--- src/rtl/instr_mem_loader_if.sv ---
// Byte-stream input and instruction-memory write channel of the program loader.
// The master modport is the loader side; the slave modport is the environment side.
interface instr_mem_loader_if #(
  parameter int unsigned ADDR_W = 15
);
  logic              byte_vld;
  logic [7:0]        byte_data;
  logic              byte_rdy;
  logic              wr_vld;
  logic [ADDR_W-1:0] wr_addr;
  logic [63:0]       wr_data;
  logic              wr_rdy;

  modport master (
    input  byte_vld, byte_data, wr_rdy,
    output byte_rdy, wr_vld, wr_addr, wr_data
  );

  modport slave (
    output byte_vld, byte_data, wr_rdy,
    input  byte_rdy, wr_vld, wr_addr, wr_data
  );
endinterface

--- src/rtl/instr_mem_loader.sv ---
// Packs an upstream byte stream little-endian into 64-bit words and writes them
// to consecutive instruction-memory addresses starting at 0.
module instr_mem_loader #(
  parameter int unsigned ADDR_W = 15,
  parameter int unsigned CNT_W  = 16
) (
  input  logic               i_clk,
  input  logic               i_rst_n,
  input  logic               i_start,
  input  logic [CNT_W-1:0]   i_word_cnt,
  instr_mem_loader_if.master bus,
  output logic               o_instr_mem_wr_finish,
  output logic               o_busy,
  output logic               o_err
);

  typedef enum logic [1:0] {IDLE, FILL, WRITE, DONE} state_t;

  state_t            state;
  logic [CNT_W-1:0]  words_left;
  logic [2:0]        byte_idx;
  logic [ADDR_W-1:0] addr;
  logic [63:0]       data;
  logic              byte_rdy;
  logic              wr_vld;
  logic              finish;
  logic              busy;
  logic              err;

  assign bus.byte_rdy          = byte_rdy;
  assign bus.wr_vld            = wr_vld;
  assign bus.wr_addr           = addr;
  assign bus.wr_data           = data;
  assign o_instr_mem_wr_finish = finish;
  assign o_busy                = busy;
  assign o_err                 = err;

  always_ff @(posedge i_clk or negedge i_rst_n) begin
    if (!i_rst_n) begin
      state      <= IDLE;
      words_left <= '0;
      byte_idx   <= '0;
      addr       <= '0;
      data       <= '0;
      byte_rdy   <= 1'b0;
      wr_vld     <= 1'b0;
      finish     <= 1'b0;
      busy       <= 1'b0;
      err        <= 1'b0;
    end else begin
      case (state)
        IDLE, DONE: begin
          if (i_start) begin
            err      <= 1'b0;
            addr     <= '0;
            data     <= '0;
            byte_idx <= '0;
            if (i_word_cnt != '0) begin
              state      <= FILL;
              words_left <= i_word_cnt;
              byte_rdy   <= 1'b1;
              busy       <= 1'b1;
              finish     <= 1'b0;
            end else begin
              state  <= DONE;
              finish <= 1'b1;
            end
          end
        end

        FILL: begin
          if (i_start) err <= 1'b1;
          if (bus.byte_vld && byte_rdy) begin
            data[{byte_idx, 3'b000} +: 8] <= bus.byte_data;
            byte_idx <= byte_idx + 3'd1;
            if (byte_idx == 3'd7) begin
              state    <= WRITE;
              byte_rdy <= 1'b0;
              wr_vld   <= 1'b1;
            end
          end
        end

        WRITE: begin
          if (i_start) err <= 1'b1;
          // vld/addr/data are only touched on the handshake, so they hold through stalls
          if (bus.wr_rdy) begin
            wr_vld     <= 1'b0;
            addr       <= addr + ADDR_W'(1);
            words_left <= words_left - CNT_W'(1);
            if (words_left == CNT_W'(1)) begin
              state  <= DONE;
              busy   <= 1'b0;
              finish <= 1'b1;
            end else begin
              state    <= FILL;
              byte_rdy <= 1'b1;
              byte_idx <= '0;
              data     <= '0;
            end
          end
        end

        default: state <= IDLE;
      endcase
    end
  end

endmodule

--- src/flat_wrapper.sv ---
// flat-port wrapper written by rule: the top's interface ports become plain ports
module instr_mem_loader_flat 
#(
  parameter int unsigned ADDR_W = 15,
  parameter int unsigned CNT_W  = 16
)
  (i_clk, i_rst_n, i_start, i_word_cnt, o_instr_mem_wr_finish, o_busy, o_err, bus_byte_vld, bus_byte_data, bus_wr_rdy, bus_byte_rdy, bus_wr_vld, bus_wr_addr, bus_wr_data);
  instr_mem_loader_if #(.ADDR_W(ADDR_W)) bus_i ();
  input  logic i_clk;
  input  logic i_rst_n;
  input  logic i_start;
  input  logic [CNT_W-1:0] i_word_cnt;
  output logic o_instr_mem_wr_finish;
  output logic o_busy;
  output logic o_err;
  input wire logic [$bits(bus_i.byte_vld)-1:0] bus_byte_vld;
  input wire logic [$bits(bus_i.byte_data)-1:0] bus_byte_data;
  input wire logic [$bits(bus_i.wr_rdy)-1:0] bus_wr_rdy;
  output wire logic [$bits(bus_i.byte_rdy)-1:0] bus_byte_rdy;
  output wire logic [$bits(bus_i.wr_vld)-1:0] bus_wr_vld;
  output wire logic [$bits(bus_i.wr_addr)-1:0] bus_wr_addr;
  output wire logic [$bits(bus_i.wr_data)-1:0] bus_wr_data;
  assign bus_i.byte_vld = bus_byte_vld;
  assign bus_i.byte_data = bus_byte_data;
  assign bus_i.wr_rdy = bus_wr_rdy;
  assign bus_byte_rdy = bus_i.byte_rdy;
  assign bus_wr_vld = bus_i.wr_vld;
  assign bus_wr_addr = bus_i.wr_addr;
  assign bus_wr_data = bus_i.wr_data;
  instr_mem_loader #(.ADDR_W(ADDR_W), .CNT_W(CNT_W)) u_core (.i_clk(i_clk), .i_rst_n(i_rst_n), .i_start(i_start), .i_word_cnt(i_word_cnt), .bus(bus_i), .o_instr_mem_wr_finish(o_instr_mem_wr_finish), .o_busy(o_busy), .o_err(o_err));
endmodule
--- config.mk ---
export PLATFORM = ihp-sg13g2
export DESIGN_NAME = instr_mem_loader_flat
export DESIGN_NICKNAME = d
export VERILOG_FILES = /design/src/rtl/instr_mem_loader_if.sv /design/src/rtl/instr_mem_loader.sv /design/src/flat_wrapper.sv
export SDC_FILE = /design/constraint.sdc
export NUM_CORES = 1
export LEC_CHECK = 0
export ABC_AREA = 1
export ABC_CLOCK_PERIOD_IN_PS = 2300
export BUFFER_PORTS_ARGS = -buffer_cell sg13g2_buf_2
export CAP_MARGIN = 20
export CORE_UTILIZATION = 43
export DETAILED_ROUTE_END_ITERATION = 6
export HOLD_SLACK_MARGIN = 0.15
export PLACE_DENSITY_LB_ADDON = 0.25
export SKIP_CTS_REPAIR_TIMING = 1
export SLEW_MARGIN = 10
export SYNTH_ARGS = -nofsm -noshare
export SYNTH_HDL_FRONTEND = slang
export SYNTH_SLANG_ARGS = --single-unit
--- constraint.sdc ---
create_clock -name i_clk -period 2.3 [get_ports i_clk]
set_clock_uncertainty 0.05 [all_clocks]
set_input_delay 0 -clock i_clk [delete_from_list [all_inputs] [get_ports i_clk]]
set_output_delay 0 -clock i_clk [all_outputs]
set_load 0.05 [all_outputs]
==> out/qor.csv, run 1 <==
metric,value,unit
status,finished with violations,
violations,max-fanout violations,
tns,0,ns
critPathRequiredTime,2.42,ns
tightest_slew,0.3201,ns
synthesis.nets,726,
dp_hpwl,16000,um
combPwrFrac,30.5,%
reg2reg_depth,8,
cpPeakStageDelay,0.38,ns
row_count,39,
grt_overflow_total,0,
cts_sinks,105,
routed_wl,20630,um
drv_fanout,1,
insertedDiodeCount,0,
hold_path_class,in -> reg,
nWellTaps,0,
cp-start-kind,register,
p_clk_share,23.0,%
start_util,44.32,%
maxCapViolations,0,
slew_violations,0,
ys_ff_latch,105,
nets,900,
leakagePower,688.2,nW
fin_crit_sh,79.52,%
area_growth,23.64,%
die_area,34720,sq um
syn_inst,697,
holdPathStages,4,
p_switching,2.184,mW
swShare,32.04,%
clockBufferDepth,2,
die_y,186.3,um
synth_cell_types,26,
grt_pass1_vias,5046,
grt_util_all_layers,7.967,%
drtIter0Drc,238,
hold_viol,0,
drtPass1Iterations,4,
die_w,186.3,um
vdd_drop_max,8.735,mV
path_class,reg -> reg,
cts_made_buffers,17,
htreeDepth,4,
seq_power_share,46.5,%
yosys_warnings,1,
post-route-drc-count,0,
path_clk_slew,0.03,ns
antenna_found_initial,0,
syn_area,9849,sq um
ioPinCount,113,
final_cell_mix,"231 x nand2_1, 114 x buf_2, 105 x dfrbpq_1, 75 x inv_1, 54 x nor3_1",
relSlewSlack,87.23,%
layout_commonest_cell,nand2_1,
place_congestion,0.4966,
avgSynthCellArea,14.13,sq um
cpMaxStageDelayCell,dlygate4sd3_1,
p_per_area,559.7,nW/um^2
via_per_inst,5.809,
crit_top_cell,nor2_1,
grt_max_degree,17,
clk_latency,0.30,ns
path_cells,nor2_1 -> nand3_1 -> nor3_2 -> nand4_1 -> nor2_1 -> nor2_1 -> dlygate4sd3_1 -> o21ai_1,
ys.flop_type,dfrbpq_1,
vias,5089,
crit_fanout,7,
end_kind,register,
finalCriticalPeriod,1.829,ns
arrival,1.95,ns
fin_util,54.80,%
p_int,4.631,mW
total_power,6.816,mW
cts_tree,built,
wire_per_inst,23.55,um
core,22220,sq um
rsz0062_at_grt,no,
seq_area_frac_synth,52.23,%
fmax,546.8,MHz
grt_pass1_wl,32000,um
portBuffers,112,
setup_violations,0,
root_buffer,buf_8,
ant_nets,0,
drive_gt1_share,16.55,%
==> layout make-up <==
| class | count | area (sq um) |
|---|---|---|
| fillers | 1304 | 10040 |
| flip-flops and latches | 105 | 5144 |
| multi-input cells | 488 | 4019 |
| repair buffers | 188 | 1834 |
| clock buffers | 17 | 749.3 |
| inverters | 71 | 391.9 |
| clock inverters | 7 | 38.10 |
==> worst max-delay path, delay by kind of cell (launching register included) <==
kind                   cells  cell delay [ns]
DFF                        1             0.18
buffers and inverters      1             0.38
and+or+nand+nor            6             1.06
AOI/OAI and AO/OA          1             0.04
==> per-stage QoR <==
stage	instances	hold slack [ns]	area, sq um	setup slack (ns)
detailed placement	823	0.1295	10920	0.6922
global placement	823	0.1300	10920	0.7460
CTS	847	-0.2060	11700	0.6836
floorplan	697	0.04701	9849	0.9651
finish	876	0.2058	12180	0.4710
global route	876	0.1808	12180	0.2681
==> power by group through the flow <==
stage          combinational, mW  sequential [mW]  clock, mW
6_report                    2.08             3.17       1.57
5_1_grt                     2.31             3.20       1.67
4_1_cts                     2.05             3.17       1.60
3_5_place_dp                2.04             3.19          0
3_3_place_gp                2.01             3.18          0
2_1_floorplan               1.22             3.50          0
==> layer usage <==
layer   vias to the layer above  track usage (%)  share of wire, %  wire length [um]
Metal5                        -                0                 0                 0
Metal4                        0                0               1.9               397
Metal3                       77            11.88                41              8548
Metal2                     2333            20.93                57             11680
Metal1                     2679                -                 -                 -
==> cell usage after synthesis (3+ instances only) <==
| cell type | instances | area (sq um) |
|---|---|---|
| a21oi_1 | 25 | 226.8 |
| a22oi_1 | 3 | 32.55 |
| buf_1 | 18 | 130.6 |
| buf_2 | 10 | 90.72 |
| buf_4 | 5 | 72.58 |
| dfrbpq_1 | 105 | 5144 |
| inv_1 | 68 | 370.1 |
| inv_2 | 3 | 21.77 |
| nand2_1 | 231 | 1677 |
| nand2_2 | 5 | 54.43 |
| nand2b_1 | 5 | 45.36 |
| nand3_1 | 34 | 308.4 |
| nand4_1 | 18 | 196.0 |
| nor2_1 | 51 | 370.1 |
| nor2_2 | 3 | 32.66 |
| nor2b_1 | 9 | 81.65 |
| nor3_1 | 54 | 489.9 |
| nor4_1 | 4 | 43.55 |
| o21ai_1 | 36 | 326.6 |
==> cell families (layout without fill, tap and decap cells) <==
group	Yosys count	after routing	synth area share, %
compound gates	66	66	6.207
xor+xnor	2	2	0.2948
buf+inv	104	283	6.964
flops	105	105	52.23
simple gates	420	420	34.30
==> worst paths after layout <==
check | from | end | slack, ns
setup / recovery | u_core.words_left[1] | u_core.words_left[10] | 0.47
hold reg to reg | u_core.bus.wr_data[59] | u_core.bus.wr_data[59] | 0.24
hold / removal | bus_byte_data[2] | u_core.bus.wr_data[2] | 0.21
max in group asynchronous | i_rst_n | u_core.bus.wr_data[59] | 1.20
setup reg to reg | u_core.words_left[1] | u_core.words_left[10] | 0.47
min in group asynchronous | i_rst_n | u_core.bus.wr_addr[7] | 0.26
==> state kept, by name, summed over array words and instances (netlist names) <==
name / flops
u_core.byte_idx: 3
u_core.o_err: 1
u_core.bus.wr_data: 64
u_core.state: 2
u_core.words_left: 16
u_core.o_busy: 1
u_core.bus.wr_addr: 15
u_core.bus.wr_vld: 1
u_core.o_instr_mem_wr_finish: 1
u_core.bus.byte_rdy: 1
No activity file was read; power rests on OpenSTA's default activity.
==> run 2, diff against run 1 <==
ABC_AREA = 0   (was 1)
ABC_CLOCK_PERIOD_IN_PS = 1600   (was 2300)
clock period = 1.6 ns   (was 2.3 ns; I/O delays follow)
==> run 2 against run 1 <==
The run still ends with max-fanout violations unresolved. Largest power group unchanged. Critical path depth unchanged. Sequential share of layout area up 0.63 points. Clock-buffer cell count unchanged. Combinational power up 54%. Synthesized cell count down 22%. First-iteration DRC count down 1.3%. Clock power up 45%. Non-clock buffer count up 1. Utilization down 3.0 points. Via count down 16%. Critical endpoint unchanged.
==> out/qor.csv, run 2 <==
metric,value,unit
status,finished with violations,
violations,max-fanout violations,
slew_violations,0,
hold_viol,0,
crit_fanout,3,
ys.flop_type,dfrbpq_1,
largest_reg_flops,64,
path_clk_slew,0.03,ns
ys_ff_latch,105,
end_kind,register,
start_util,43.78,%
synth.top_cells.by_count,"105 x dfrbpq_1, 64 x and2_1, 57 x mux2_1",
relSlewSlack,77.24,%
critPathRequiredTime,1.72,ns
highest_layer,Metal4,
fmax,644.3,MHz
via_per_inst,6.018,
post-route-drc-count,0,
finalCriticalPeriod,1.552,ns
startpoint,i_word_cnt[6],
ioPinCount,113,
insertedDiodeCount,0,
grt_pass1_wl,30970,um
synthesis.nets,572,
portBuffers,112,
maxCapViolations,0,
die_y,188.5,um
wl_metal4,145,um
arrival,1.67,ns
die_area,35540,sq um
grt_overflow_total,0,
area_growth,18.38,%
total_power,10.41,mW
dr_wl_metal3,9186,um
ant_nets,0,
fin_util,51.83,%
syn_inst,543,
place_congestion,0.5175,
htreeDepth,4,
drtIter0Drc,235,
clockBufferDepth,2,
path_class,in -> reg,
synth_cell_types,35,
reg2reg_depth,6,
p_per_area,867.3,nW/um^2
routed_wl,20280,um
drv_fanout,1,
row_count,40,
grt_util_all_layers,7.607,%
root_buffer,buf_8,
layout_commonest_cell,buf_2,
yosys_warnings,1,
core,23150,sq um
synth_most_common_cell,dfrbpq_1,
timing.hold.ws,0.2380,ns
cts_made_buffers,17,
seq_area_frac_synth,50.75,%
avgSynthCellArea,18.67,sq um
grt_pass1_vias,4387,
tns,0,ns
netlist_top_cells_area,"dfrbpq_1 51%, mux2_1 10%, and2_1 5.7%",
clk_latency,0.32,ns
syn_area,10140,sq um
yosysTopAreaCell,dfrbpq_1,
cts_tree,built,
yosysTopAreaCellShare,50.75,%
antenna_found_initial,0,
cts_sinks,105,
drtPass1Iterations,4,
dp_hpwl,15380,um
nFillCells,1320,
setup_violations,0,
final_cell_mix,"119 x buf_2, 105 x dfrbpq_1, 64 x and2_1, 57 x mux2_1, 49 x o21ai_1",
nWellTaps,0,
leakagePower,773.2,nW
cp-start-kind,input pin,
drive_gt1_share,22.74,%
wire_per_inst,28.64,um
cp-endpoint,u_core.words_left[10],
wl_metal2,10950,um
r2r_setup_slack,0.06,ns
vdd_drop_max,14.19,mV
hold_path_class,reg -> reg,
r2r-end,u_core.bus.wr_data[57],
nets,732,
grt_max_degree,17,
fin_crit_sh,97.01,%
timing.rr.start,u_core.words_left[12],
die_w,188.5,um
tightest_slew,0.5706,ns
vias,4261,
==> run 2: cell types whose count changed after synthesis, sizes merged, moves of 9 or more <==
cell,delta
nand2,-197
a21o,+9
buf,+15
nand3,-22
nand4,-11
inv,-47
and2,+63
mux2,+58
nor2,-24
xor2,+12
o21ai,+13
nor3,-41
==> run 2: report_power, final <==
group          switching [mW]  internal, mW  total [mW]
registers               0.376          4.56        4.93
logic                    1.91          1.28        3.20
clock network           0.763          1.51        2.28
total                    3.05          7.35        10.4
==> run 2: cells by family (layout without fill, tap and decap cells) <==
family / Yosys count / count (layout) / synth area share (%)
simple gates: 201 / 201 / 18.80
flops: 105 / 105 / 50.75
compound gates: 94 / 94 / 9.162
buf+inv: 72 / 237 / 9.023
mux: 58 / 58 / 10.40
xor+xnor: 13 / 13 / 1.862
==> run 2: final cells by class <==
type,instances,area (sq um),area share [%]
flip-flops and latches,105,5144,42.87
multi-input cells,366,4084,34.04
repair buffers,189,1851,15.42
clock buffers,17,749.3,6.245
inverters,24,132.5,1.104
clock inverters,7,38.10,0.3176
==> run 2: routing by layer <==
layer	vias to the layer above	GRT usage (%)
Metal1	2244	-
Metal2	1978	18.85
Metal3	39	12.29
Metal4	0	0
Metal5	-	0
==> run 2: through the flow <==
| step | cells | instance area (sq um) | setup slack [ns] |
|---|---|---|---|
| floorplan | 543 | 10140 | 0.2629 |
| global placement | 655 | 10730 | 0.1094 |
| detailed placement | 655 | 10730 | 0.06483 |
| CTS | 679 | 11520 | 0.07026 |
| global route | 708 | 12000 | -0.004997 |
| finish | 708 | 12000 | 0.04788 |
==> run 2: critical path, stage by stage <==
cell and delay (ns):
dlygate4sd3_1 0.36, buf_2 0.08, nor4_2 0.24, nand4_1 0.23
o21ai_1 0.21, a22oi_1 0.11, dlygate4sd3_1 0.40, o21ai_1 0.04
==> run 2: how the worst min path moves through the flow <==
stage          slack (ns)                         start  depth (start not counted)                           end
3_5_place_dp         0.17                i_word_cnt[10]                          3         u_core.words_left[10]
4_1_cts             -0.15                i_word_cnt[10]                          3         u_core.words_left[10]
5_1_grt              0.24                    bus_wr_rdy                          4               u_core.state[0]
3_3_place_gp         0.17                i_word_cnt[11]                          3         u_core.words_left[11]
6_report             0.24  u_core.o_instr_mem_wr_finish                          2  u_core.o_instr_mem_wr_finish
2_1_floorplan        0.05                       i_rst_n                          0           u_core.bus.byte_rdy
==> run 3, diff against run 2 <==
CORE_UTILIZATION = 45   (was 43)
==> run 3 against run 2 <==
The run still ends with max-fanout violations unresolved. Design area is 0.15% higher. Total power is 0.11% higher. Sequential share of layout area shrank 0.065 points. Non-clock buffer count up 3. Via count increased by 1.8%. Largest cell class unchanged. Highest routed layer is now Metal5.
==> out/qor.csv, run 3 (synthesis results as in run 2) <==
metric,value,unit
vdd_drop_max,15.37,mV
p_clk_share,21.9,%
row_count,39,
ant_nets,0,
path_clk_slew,0.03,ns
crit_fanout,8,
area_growth,18.56,%
grt_pass1_wl,31100,um
vias,4336,
nWellTaps,0,
clockBufferDepth,2,
leakagePower,710.5,nW
p_switching,3.065,mW
grt_overflow_total,0,
antenna_found_initial,0,
seq_power_share,47.3,%
cts_tree,built,
tns,0,ns
relSlewSlack,84.45,%
nets,735,
dp_hpwl,15650,um
wl_metal4,304,um
wl_metal2,10990,um
place_congestion,0.4984,
rsz0062_at_grt,no,
swShare,29.42,%
layout_commonest_cell,buf_2,
root_buffer,buf_8,
hold_path_class,reg -> reg,
setup_violations,0,
p_int,7.352,mW
start_util,45.91,%
final_cell_mix,"117 x buf_2, 105 x dfrbpq_1, 64 x and2_1, 57 x mux2_1, 49 x o21ai_1",
ioPinCount,113,
combPwrFrac,30.8,%
grt_pass1_vias,4459,
violations,max-fanout violations,
via_per_inst,6.098,
p_per_area,866.9,nW/um^2
stdcell_area,12020,sq um
insertedDiodeCount,0,
cts_sinks,105,
post-place-ws,0.06062,ns
grt_max_degree,17,
fin_crit_sh,93.17,%
hold_viol,0,
routed_wl,20330,um
drv_fanout,1,
cts_made_buffers,17,
htreeDepth,4,
arrival,1.62,ns
drtIter0Drc,232,
die_w,185.1,um
die_y,185.1,um
setup_ws,0.1092,ns
drtPass1Iterations,4,
finalCriticalPeriod,1.491,ns
dr_wl_metal3,9027,um
maxCapViolations,0,
slew_violations,0,
tightest_slew,0.3898,ns
core,22080,sq um
largest_reg_flops,64,
die_area,34250,sq um
grt_util_all_layers,7.997,%
portBuffers,112,
end_kind,register,
cp-start-kind,register,
path_class,reg -> reg,
critPathRequiredTime,1.73,ns
fmax,670.8,MHz
place_area,10740,sq um
wire_per_inst,28.59,um
post-route-drc-count,0,
drive_gt1_share,22.22,%
clk_latency,0.30,ns
status,finished with violations,
[run 3: cell count changes in the layout (fill, tap and decap cells not counted)]
cell | previous run | this run
nand2_2 | 8 | 7
buf_2 | 119 | 117
nor2b_2 | 3 | 2
buf_4 | 0 | 1
nand2_1 | 31 | 32
nor2b_1 | 4 | 5
buf_1 | 41 | 45
[run 3: worst paths after layout]
kind	depth (start not counted)	slack, ns	endpoint	start
hold / removal	2	0.24	u_core.o_instr_mem_wr_finish	u_core.o_instr_mem_wr_finish
setup reg to reg	7	0.11	u_core.bus.wr_data[27]	u_core.words_left[12]
hold reg to reg	2	0.24	u_core.o_instr_mem_wr_finish	u_core.o_instr_mem_wr_finish
max in group asynchronous	4	0.75	u_core.bus.byte_rdy	i_rst_n
setup / recovery	7	0.11	u_core.bus.wr_data[27]	u_core.words_left[12]
min in group asynchronous	3	0.35	u_core.bus.wr_data[53]	i_rst_n
[run 3: power by group through the flow]
stage	clock network (mW)	registers, mW	logic, mW
after floorplan	0	5.58	2.11
after global placement	0	4.94	3.12
after detailed placement	0	4.96	3.17
after CTS	2.32	4.93	3.18
after global routing	2.42	4.99	3.46
final	2.28	4.93	3.21
[run 3: area by class of cell]
class	instances	area (sq um)
clock buffer	17	749.3
inverter	24	132.5
sequential	105	5144
timing repair buffer	192	1876
clock inverter	7	38.10
multi-input combinational	366	4077
fill	1214	10060
[run 3: worst max-delay path: stages, from the launching register on]
cell	delay [ns]
dfrbpq_1	0.21
nor4_1	0.18
and4_1	0.23
a221oi_1	0.09
buf_1	0.16
buf_1	0.13
nand2_2	0.13
mux2_1	0.19
[run 3: per-stage QoR]
stage	hold slack [ns]	total power, mW	utilization, %	instances
3_3_place_gp	0.1743	8.062	48.65	657
3_5_place_dp	0.1774	8.133	48.65	657
6_report	0.2358	10.42	54.43	711
5_1_grt	0.2453	10.87	54.43	711
4_1_cts	-0.1393	10.43	52.22	681
2_1_floorplan	0.04701	7.697	-	543
[run 3: routing by layer]
layer   part of all wire, %  vias up  GRT usage [%]
Metal1                    -     2257              -
Metal2                   54     2009          20.10
Metal3                   44       68          12.64
Metal4                  1.5        2              0
Metal5                0.044        -              0
